<file path="src/rtl/systolic_writeback_pkg.sv">
`default_nettype none
// ============================================================================
//  Module   : writeback_pkg
//  Purpose  : Shared widths, tile/beat types, FSM encoding and helpers for
//             the systolic-array result writeback block.
//  Revision : 1.0 - initial release
// ============================================================================
package writeback_pkg;
    localparam int DATA_WIDTH = 16;
    localparam int ADDR_WIDTH = 16;
    localparam int DIM_WIDTH  = 16;
    localparam int BANDWIDTH  = 4;

    localparam int TILE_DIM   = 8;
    localparam int HALF       = BANDWIDTH;

    typedef logic [TILE_DIM-1:0][TILE_DIM-1:0][DATA_WIDTH-1:0] tile_t;
    typedef logic [BANDWIDTH-1:0][DATA_WIDTH-1:0]              beat_data_t;

    typedef enum logic [1:0] {
        ST_IDLE = 2'd0,
        ST_LO   = 2'd1,
        ST_HI   = 2'd2,
        ST_DONE = 2'd3
    } wb_state_t;

    // Out-of-range row/column counts mean "whole tile".
    function automatic logic [3:0] clamp_dim(input logic [3:0] v);
        return (v == 4'd0 || v > 4'd8) ? 4'd8 : v;
    endfunction
endpackage
`default_nettype wire

</file>
<file path="src/rtl/systolic_writeback_if.sv">
`default_nettype none
// ============================================================================
//  Module   : systolic_writeback_if
//  Purpose  : Memory write bus with waitrequest backpressure.
//  Revision : 1.0 - initial release
// ============================================================================
interface systolic_writeback_if;
    import writeback_pkg::*;

    logic                  write;
    logic [ADDR_WIDTH-1:0] write_addr;
    beat_data_t            writedata;
    logic [BANDWIDTH-1:0]  word_en;
    logic                  waitrequest;

    modport master (output write, write_addr, writedata, word_en,
                    input  waitrequest);
    modport slave  (input  write, write_addr, writedata, word_en,
                    output waitrequest);
endinterface
`default_nettype wire

</file>
<file path="src/rtl/systolic_writeback_units.sv">
`default_nettype none
// ============================================================================
//  Module   : Counter / Accum
//  Purpose  : Reusable up-counter and load/accumulate register used for the
//             writeback row index and row base address.
//  Revision : 1.0 - initial release
// ============================================================================
module Counter #(
    parameter int WIDTH = 3
) (
    input  wire logic             clk_i,
    input  wire logic             rst_ni,
    input  wire logic             clr_i,
    input  wire logic             en_i,
    output logic [WIDTH-1:0]      q_o
);
    // Clear has priority over increment.
    always_ff @(posedge clk_i or negedge rst_ni) begin
        if (!rst_ni)    q_o <= '0;
        else if (clr_i) q_o <= '0;
        else if (en_i)  q_o <= q_o + WIDTH'(1);
    end
endmodule

module Accum #(
    parameter int WIDTH     = 16,
    parameter int OFF_WIDTH = 16
) (
    input  wire logic                 clk_i,
    input  wire logic                 rst_ni,
    input  wire logic                 load_i,
    input  wire logic                 en_i,
    input  wire logic [WIDTH-1:0]     d_i,
    input  wire logic [OFF_WIDTH-1:0] offset_i,
    output logic [WIDTH-1:0]          q_o
);
    // Load a base value, then add the offset on each enable (modulo 2^WIDTH).
    always_ff @(posedge clk_i or negedge rst_ni) begin
        if (!rst_ni)     q_o <= '0;
        else if (load_i) q_o <= d_i;
        else if (en_i)   q_o <= q_o + WIDTH'(offset_i);
    end
endmodule
`default_nettype wire

</file>
<file path="src/rtl/systolic_writeback.sv">
`default_nettype none
// ============================================================================
//  Module   : systolic_writeback
//  Purpose  : Captures one 8x8 result tile and writes it row-major as
//             half-row beats, masking rows/columns of partial edge tiles.
//  Revision : 1.0 - initial release
// ============================================================================
module systolic_writeback
    import writeback_pkg::*;
(
    input  wire logic                  clock,
    input  wire logic                  reset,
    input  wire logic                  start,
    input  wire tile_t                 tile,
    input  wire logic [ADDR_WIDTH-1:0] base_C,
    input  wire logic [DIM_WIDTH-1:0]  dim_col_C,
    input  wire logic [3:0]            valid_rows,
    input  wire logic [3:0]            valid_cols,
    systolic_writeback_if.master       mem,
    output logic                       busy,
    output logic                       done
);
    wb_state_t             state_q;
    tile_t                 tile_q;
    logic [DIM_WIDTH-1:0]  dim_col_q;
    logic [3:0]            rows_q;
    logic [3:0]            cols_q;
    logic [2:0]            row_q;
    logic [ADDR_WIDTH-1:0] row_addr_q;

    logic start_acc;
    logic beat_acc;
    logic wide;
    logic last_row;
    logic row_adv;

    assign start_acc = start && (state_q == ST_IDLE);
    assign beat_acc  = mem.write && !mem.waitrequest;
    assign wide      = (cols_q > 4'(HALF));
    assign last_row  = ({1'b0, row_q} == (rows_q - 4'd1));
    assign row_adv   = beat_acc && ((state_q == ST_HI) || (state_q == ST_LO && !wide));

    // Snapshot the tile and configuration so the driver may move on at once.
    always_ff @(posedge clock or negedge reset) begin
        if (!reset) begin
            tile_q    <= '0;
            dim_col_q <= '0;
            rows_q    <= 4'd8;
            cols_q    <= 4'd8;
        end else if (start_acc) begin
            tile_q    <= tile;
            dim_col_q <= dim_col_C;
            rows_q    <= clamp_dim(valid_rows);
            cols_q    <= clamp_dim(valid_cols);
        end
    end

    // Sequence LO/HI half-row beats across rows, then pulse DONE.
    always_ff @(posedge clock or negedge reset) begin
        if (!reset) begin
            state_q <= ST_IDLE;
        end else begin
            case (state_q)
                ST_IDLE: if (start_acc) state_q <= ST_LO;
                ST_LO: begin
                    if (beat_acc) begin
                        if (wide)          state_q <= ST_HI;
                        else if (last_row) state_q <= ST_DONE;
                        else               state_q <= ST_LO;
                    end
                end
                ST_HI: begin
                    if (beat_acc) state_q <= last_row ? ST_DONE : ST_LO;
                end
                ST_DONE: state_q <= ST_IDLE;
                default: state_q <= ST_IDLE;
            endcase
        end
    end

    Counter #(.WIDTH(3)) u_row_cnt (
        .clk_i  (clock),
        .rst_ni (reset),
        .clr_i  (start_acc),
        .en_i   (row_adv && !last_row),
        .q_o    (row_q)
    );

    Accum #(.WIDTH(ADDR_WIDTH), .OFF_WIDTH(DIM_WIDTH)) u_row_addr (
        .clk_i    (clock),
        .rst_ni   (reset),
        .load_i   (start_acc),
        .en_i     (row_adv && !last_row),
        .d_i      (base_C),
        .offset_i (dim_col_q),
        .q_o      (row_addr_q)
    );

    // Bus outputs are a pure decode of registered state, so they hold
    // steady under waitrequest and zero out whenever no beat is presented.
    always_comb begin
        logic       hi;
        logic [2:0] col;
        mem.write      = 1'b0;
        mem.write_addr = '0;
        mem.writedata  = '0;
        mem.word_en    = '0;
        hi             = (state_q == ST_HI);
        col            = 3'd0;
        if (state_q == ST_LO || state_q == ST_HI) begin
            mem.write      = 1'b1;
            mem.write_addr = row_addr_q + (hi ? ADDR_WIDTH'(HALF) : '0);
            for (int m = 0; m < BANDWIDTH; m++) begin
                col              = 3'(m) + (hi ? 3'(HALF) : 3'd0);
                mem.writedata[m] = tile_q[row_q][col];
                mem.word_en[m]   = ({1'b0, col} < cols_q);
            end
        end
    end

    // Status flags derived from the state register.
    always_comb begin
        busy = (state_q != ST_IDLE);
        done = (state_q == ST_DONE);
    end
endmodule
`default_nettype wire

</file>
<file path="src/flat_wrapper.sv">
// flat-port wrapper written by rule: the top's interface ports become plain ports
module systolic_writeback_flat import writeback_pkg::*;
  (clock, reset, start, tile, base_C, dim_col_C, valid_rows, valid_cols, busy, done, mem_write, mem_write_addr, mem_writedata, mem_word_en, mem_waitrequest);
  systolic_writeback_if mem_i ();
  input  wire logic clock;
  input  wire logic reset;
  input  wire logic start;
  input  wire tile_t tile;
  input  wire logic [ADDR_WIDTH-1:0] base_C;
  input  wire logic [DIM_WIDTH-1:0] dim_col_C;
  input  wire logic [3:0] valid_rows;
  input  wire logic [3:0] valid_cols;
  output logic busy;
  output logic done;
  output wire logic [$bits(mem_i.write)-1:0] mem_write;
  output wire logic [$bits(mem_i.write_addr)-1:0] mem_write_addr;
  output wire logic [$bits(mem_i.writedata)-1:0] mem_writedata;
  output wire logic [$bits(mem_i.word_en)-1:0] mem_word_en;
  input wire logic [$bits(mem_i.waitrequest)-1:0] mem_waitrequest;
  assign mem_write = mem_i.write;
  assign mem_write_addr = mem_i.write_addr;
  assign mem_writedata = mem_i.writedata;
  assign mem_word_en = mem_i.word_en;
  assign mem_i.waitrequest = mem_waitrequest;
  systolic_writeback u_core (.clock(clock), .reset(reset), .start(start), .tile(tile), .base_C(base_C), .dim_col_C(dim_col_C), .valid_rows(valid_rows), .valid_cols(valid_cols), .mem(mem_i), .busy(busy), .done(done));
endmodule
</file>
<file path="config.mk">
export PLATFORM = asap7
export DESIGN_NAME = systolic_writeback_flat
export DESIGN_NICKNAME = d
export VERILOG_FILES = /design/src/rtl/systolic_writeback_pkg.sv /design/src/rtl/systolic_writeback_if.sv /design/src/rtl/systolic_writeback_units.sv /design/src/rtl/systolic_writeback.sv /design/src/flat_wrapper.sv
export SDC_FILE = /design/constraint.sdc
export NUM_CORES = 2
export LEC_CHECK = 0
export ABC_AREA = 1
export BUFFER_PORTS_ARGS = -buffer_cell BUFx2_ASAP7_75t_R
export CORE_ASPECT_RATIO = 1.2
export CORE_MARGIN = 2.5
export CORE_UTILIZATION = 34
export CORNER = WC
export DETAILED_ROUTE_END_ITERATION = 10
export HOLD_SLACK_MARGIN = 10.0
export PLACE_DENSITY = 0.61
export SYNTH_ARGS = -nofsm -noshare
export SYNTH_HDL_FRONTEND = slang
export SYNTH_SLANG_ARGS = --single-unit
</file>
<file path="constraint.sdc">
# times in ps, capacitances in fF
create_clock -name clock -period 560 [get_ports clock]
set_input_delay 0 -clock clock [delete_from_list [all_inputs] [get_ports clock]]
set_output_delay 0 -clock clock [all_outputs]
set_load 0.5 [all_outputs]
</file>
After elaboration in Yosys (flattened, before gate mapping)
Cells that the tools add are included.
Word-level totals
  register bits: 1069
  bits of input ports: 1068
  output and inout bits: 87
  logic and storage cells: 142
Cells by class
  $add $sub $neg: 7
  order comparisons: 12
  equality and inequality tests: 7
  multiplexer cells: 28
  reduce and logical (&&, ||, !) cells: 18
Operator list (number)
  128-bit binary-select mux with 3-bit select: 1
  16-bit binary-select mux with 3-bit select: 4
  128-bit two-way mux: 1
  16-bit two-way mux: 7
  64-bit two-way mux: 1
  16-bit adder: 2
  3-bit by 4-bit less-than comparator with 1-bit output, second input constant: 5
  3-bit by 4-bit less-than comparator with 1-bit output: 4
  3-bit two-way mux: 4
  4-bit two-way mux: 3
  2-bit two-way mux: 5
  4-bit greater-than comparator, second input constant: 2
  4-bit zero test: 2
  2-bit case mux with 4 select lines: 1
  2-bit by 3-bit adder with 3-bit output, first input constant: 2
  2-bit by 1-bit != test with 1-bit output, second input constant: 3
  1-bit logical AND: 5
  2-bit equality test, second input constant: 2
  3-bit by 4-bit equality test with 1-bit output: 1
  4-bit by 3-bit greater-than comparator with 1-bit output, second input constant: 1
  1-bit logical OR: 4
  2-bit nonzero test: 2
  4-bit by 1-bit subtractor with 4-bit output, second input constant: 1
  1-bit by 3-bit adder with 3-bit output, first input constant: 1
  6 further kinds: 8

Longest topological paths before layout
  word-level depth: 8
  mapped depth: 11
  gate-level depth less buffers: 10

Hierarchy
Synthesis repeated with hierarchy kept, for this count alone.
Unflattened totals
  cell total of the unflattened synthesis: 5728
  area, all modules: 844.342 µm²
By module, submodules not included
  systolic_writeback: instances 1, cells an instance 5480, area an instance 813.768 µm², sequential area each 398.034 µm²
  Accum: instances 1, cells an instance 230, area an instance 28.096 µm², sequential area each 6.065 µm²
  Counter: instances 1, cells an instance 18, area an instance 2.479 µm², sequential area each 1.137 µm²

Least setup slack after synthesis
Ideal clock, no wire load.
  path type: flip-flop to flip-flop
  from: register u_core.u_row_addr.q_o[1]
  to: register u_core.u_row_addr.q_o[4]
  setup time: 35.3 ps
  arrival time: 431.6 ps
  data required time: 524.7 ps
  path slack: 93.1 ps
  stages on the path, launching flop included: 10
  path buffers: 0
  clock period less this slack: 466.9 ps
  path through: DFFASRHQNx1 > INVx1 > FAx1 > INVx1 > NAND2x1 > AOI21x1 > XOR2x2 > OA21x2 > AND2x2 > NOR2x1
Between the ends
  word-level cells in the longest chain between the ends: 3
RTL lines
  from (decl): RTL line systolic_writeback_units.sv:35  | output logic [WIDTH-1:0] q_o
  from (signal assigned): RTL line systolic_writeback_units.sv:40  | else if (load_i) q_o <= d_i;
  from (signal assigned): RTL line systolic_writeback_units.sv:41  | else if (en_i) q_o <= q_o + WIDTH'(offset_i);
  16-bit adder: RTL line systolic_writeback_units.sv:41
  16-bit two-way mux: RTL line systolic_writeback_units.sv:41
  16-bit two-way mux: RTL line systolic_writeback_units.sv:40
No other way between the ends. The select of a mux whose other input is x is not followed.
A chain may end at the register's enable or synchronous reset.

Worst setup path after layout
  from: register u_core.u_row_cnt.q_o[1]
  to: output mem_writedata[55]
Between the ends
  word-level cells in the longest chain between the ends: 5
RTL lines
  from (decl): RTL line systolic_writeback_units.sv:15  | output logic [WIDTH-1:0] q_o
  from (signal assigned): RTL line systolic_writeback_units.sv:21  | else if (en_i) q_o <= q_o + WIDTH'(1);
  128-bit binary-select mux with 3-bit select: RTL line systolic_writeback.sv:115  | mem.writedata[m] = tile_q[row_q][col];
  128-bit two-way mux (implied by the code): RTL line systolic_writeback.sv:115
  16-bit binary-select mux with 3-bit select: RTL line systolic_writeback.sv:115
  16-bit two-way mux (implied by the code): RTL line systolic_writeback.sv:115
  64-bit two-way mux: RTL line systolic_writeback.sv:110  | if (state_q == ST_LO || state_q == ST_HI) begin
  to (decl): RTL line flat_wrapper.sv:17  | output wire logic [$bits(mem_i.writedata)-1:0] mem_writedata;
No other way between the ends. The select of a mux whose other input is x is not followed.

==> run summary <==
Worst-path clk slew = 22 ps
Synth Area per Inst = 0.146 µm²
vias in the first global route = 63800
RePlAce Congestion = 0.617
largest family of logic cells by synthesized area = compound AO/OA/AOI/OAI gates
I/O Pins = 1155
WP buf/inv = 5
GR M3 Demand/Resource = 24.3%
Via density = 7.35
die area = 0.00286 mm²
H-tree Lvls = 3
Worst Path Arrival = 637 ps
final wirelength = 38100 µm
Seq pwr share = 32.3%
Hold Path Class = primary input to flop
wire length per cell = 3.22 µm
Nets = 12400
Worst path top cell family by delay = buffers and inverters
synthesized cell area = 800 µm²
global-route wire length before repair = 44900 µm
Synth Instances = 5475
largest net degree at the start of global routing = 103
#FFs+latches synth = 1069
Fin. Hold Viols = 596
gr usage total = 13.3%
CTS Sinks = 1069
HPWL Detailed = 24700 µm
most used cell, CP = BUFx3
final core occ = 54.2%
PD cells = 9270 mW/mm²
Adder-Cell Fraction of Synth Area = 0.0584%
Overall Power = 11.8 mW
Antenna Cells = 0
nature of the critical path startpoint = flop
yosys warns = 1
chip width = 49.3 µm
Crit. End Element = primary output
worst setup slack after layout = -77.0 ps
Clk pwr share = 14.9%
status = finished with violations
fin crit share = 114%
post-synthesis compound-gate area fraction = 25.5%
critical path type = flop to primary output
final setup vio count = 64
peak ir drop on the vdd network = 4.03 mV
Power Internal = 7.24 mW
Final Skew = 11.6 ps
Root Driver = BUFx16f
grt M2 use = 31.0%
reg2reg setup slack = 1 ps
CTS buffer count = 66
CP peak stage delay = 92 ps
leakage = 13600 nW
Starting Density = 34.2%
cell area after placement = 934 µm²
grt peak-use layer = M2
Final min period = 637 ps
sequential share of the synthesized area = 50.7%
Worst-Margin Slew = 282 ps
Max Clk Rate = 1570 MHz
GRT M4 Usage = 5.79%
global-route congestion overflow total = 0
fraction of layout cells with a size suffix above 1 = 49.8%
IO Port Bufs = 1154
synth unique cells = 38
Switching Share = 38.4%
Die Ht = 58.1 µm
Hold WS = -53.8 ps
DR iter-0 viols = 2666
area grow syn2layout = 58.7%
fin. max-slew vios = 0
CTS tree = built
Clock Path Buffers = 3
max cap viols = 0
Sw Pwr = 4.51 mW
combinational power share = 52.8%
total core area = 0.00234 mm²
post-synthesis xor/xnor area fraction = 0.702%
row cnt = 196
Setup TNS = -3539 ps
CP Data Required Time = 560 ps
first-pass iteration count of the detailed router = 5
Crit-path slowest cell = DFFASRHQNx1
Detail Route Antenna Nets = 0
Design Area, Final = 0.00127 mm²
worst rel slew slack = 11.9%
violated checks = negative hold slack, negative setup slack
simple-gate share of the synthesized area = 17.9%
via count = 87000
RSZ-0062 raised after global routing = true
post-route DRC violation count = 0
latest clock arrival within the worst-skew pair = 133 ps
CP cell instances = BUFx10 -> BUFx12f -> BUFx3 -> BUFx6f -> OR3x1 -> AND3x1 -> AO21x1 -> OAI22x1 -> BUFx3
worst-path maximum fanout = 32
==> synth_stat cells <==
library cell,n,share of area (%)
AND2x2,17,0.19
AND3x1,78,0.85
AND4x1,23,0.29
AO21x1,1594,17
AO221x1,4,0.073
AO22x1,2,0.033
AO32x1,38,0.55
AOI211x1,14,0.31
AOI21x1,99,1.4
AOI221x1,8,0.20
AOI22x1,3,0.055
BUFx12f,1,0.033
BUFx2,456,4.2
BUFx3,1,0.011
BUFx5,1,0.015
BUFx6f,2,0.036
DFFASRHQNx1,1069,51
FAx1,1,0.026
INVx1,143,0.78
INVx2,2,0.015
INVx3,3,0.027
MAJx2,2,0.033
NAND2x1,127,1.4
NAND2x2,2,0.036
NAND3x1,24,0.48
NOR2x1,1129,12
NOR2x2,2,0.036
NOR3x1,1,0.020
OA211x2,59,0.86
OA21x2,189,2.4
OAI21x1,87,1.3
OAI22x1,48,0.88
OR2x2,8,0.088
OR3x1,201,2.2
OR4x1,1,0.013
TIEHIx1,1,0.0055
XNOR2x2,15,0.30
XOR2x2,20,0.40
==> final cells by class <==
cell class | count | area (µm²)
Timing Repair Buffer | 5134 | 402
Multi-Input combinational cell | 3796 | 355
Clock inverter | 22 | 3.66
Tap cell | 491 | 14.3
Timing Repair inverter | 5 | 0.569
Inverter | 148 | 7.25
Tie cell | 1069 | 46.8
Clock buffer | 99 | 33.3
Fill cell | 10100 | 1070
Sequential cell | 1069 | 405
==> tightest hold or removal path, cell delays in order <==
cell and delay (ps):
BUFx2 30, AO21x1 34, OAI21x1 11, BUFx2 27
==> final timing paths <==
check                                                     from                             end  depth (start not counted)
max                        u_core.u_row_cnt.q_o[1]$_DFFE_PN0P_               mem_writedata[55]                          9
min                                                      start    u_core.rows_q[1]$_DFFE_PN0P_                          4
max reg2reg                      u_core.state_q[0]$_DFFE_PN0P_  u_core.tile_q[862]$_DFFE_PN0P_                          8
max in group asynchronous                                reset  u_core.tile_q[391]$_DFFE_PN0P_                          7
min in group asynchronous                                reset  u_core.tile_q[588]$_DFFE_PN0P_                          6
min reg2reg                     u_core.tile_q[290]$_DFFE_PN0P_  u_core.tile_q[290]$_DFFE_PN0P_                          2
==> kinds of logic after synthesis <==
kind of cell,after synthesis
other,1
and+or+nand+nor,1613
adders and majority gates,3
xor gates and xnor gates,35
AOI/OAI and AO/OA,2145
buffers and inverters,609
DFF,1069
==> power groups by stage <==
stage / registers (mW) / clock network (mW) / logic, mW
detailed placement: 3.79 / 0 / 5.11
global route: 3.83 / 1.81 / 6.42
CTS: 3.76 / 1.75 / 5.53
floorplan: 3.63 / 0 / 4.09
finish: 3.80 / 1.76 / 6.21
global placement: 3.79 / 0 / 5.08
==> layer usage <==
metal	vias to the layer above	routed length [µm]
M1	29100	-
M2	46300	12000
M3	9989	17100
M4	1579	6350
M5	16	2580
M6	6	12
M7	-	19
==> layout by cell type (no fill, tap or decap), drive strengths merged, types with 14 or more instances in the layout <==
master | Yosys | layout
INV | 148 | 169
AND4 | 23 | 23
XOR2 | 20 | 20
NAND2 | 129 | 129
OR3 | 201 | 201
OAI21 | 87 | 87
BUF | 461 | 5233
AO32 | 38 | 38
OAI22 | 48 | 48
DFFASRHQN | 1069 | 1069
AND2 | 17 | 17
AND3 | 78 | 78
XNOR2 | 15 | 15
NOR2 | 1131 | 1131
OA21 | 189 | 189
TIEHI | 1 | 1069
AOI21 | 99 | 99
AO21 | 1594 | 1594
OA211 | 59 | 59
NAND3 | 24 | 24
AOI211 | 14 | 14
==> timing repair <==
item	4_1_cts	5_1_grt
endpoints found under the hold margin	1572	1069
gates cloned	18	35
pin swaps	37	110
setup endpoints to repair	82	151
setup buffers	40	69
hold buffers	1628	1974
==> sequential cells by signal (all words and copies together), names as in the netlist <==
signal,cells
u_core.tile_q,1024
u_core.dim_col_q,16
u_core.u_row_addr.q_o,16
u_core.cols_q,4
u_core.rows_q,4
u_core.u_row_cnt.q_o,3
u_core.state_q,2
==> through the flow <==
step                      setup WS [ps]  std cells
after floorplan                    93.1       6543
after global placement            -16.7       7953
after detailed placement          -17.7       7953
after CTS                         -87.5       9759
after global routing               -103      11800
final                             -77.0      11800
(Power assumes the default switching activity.)
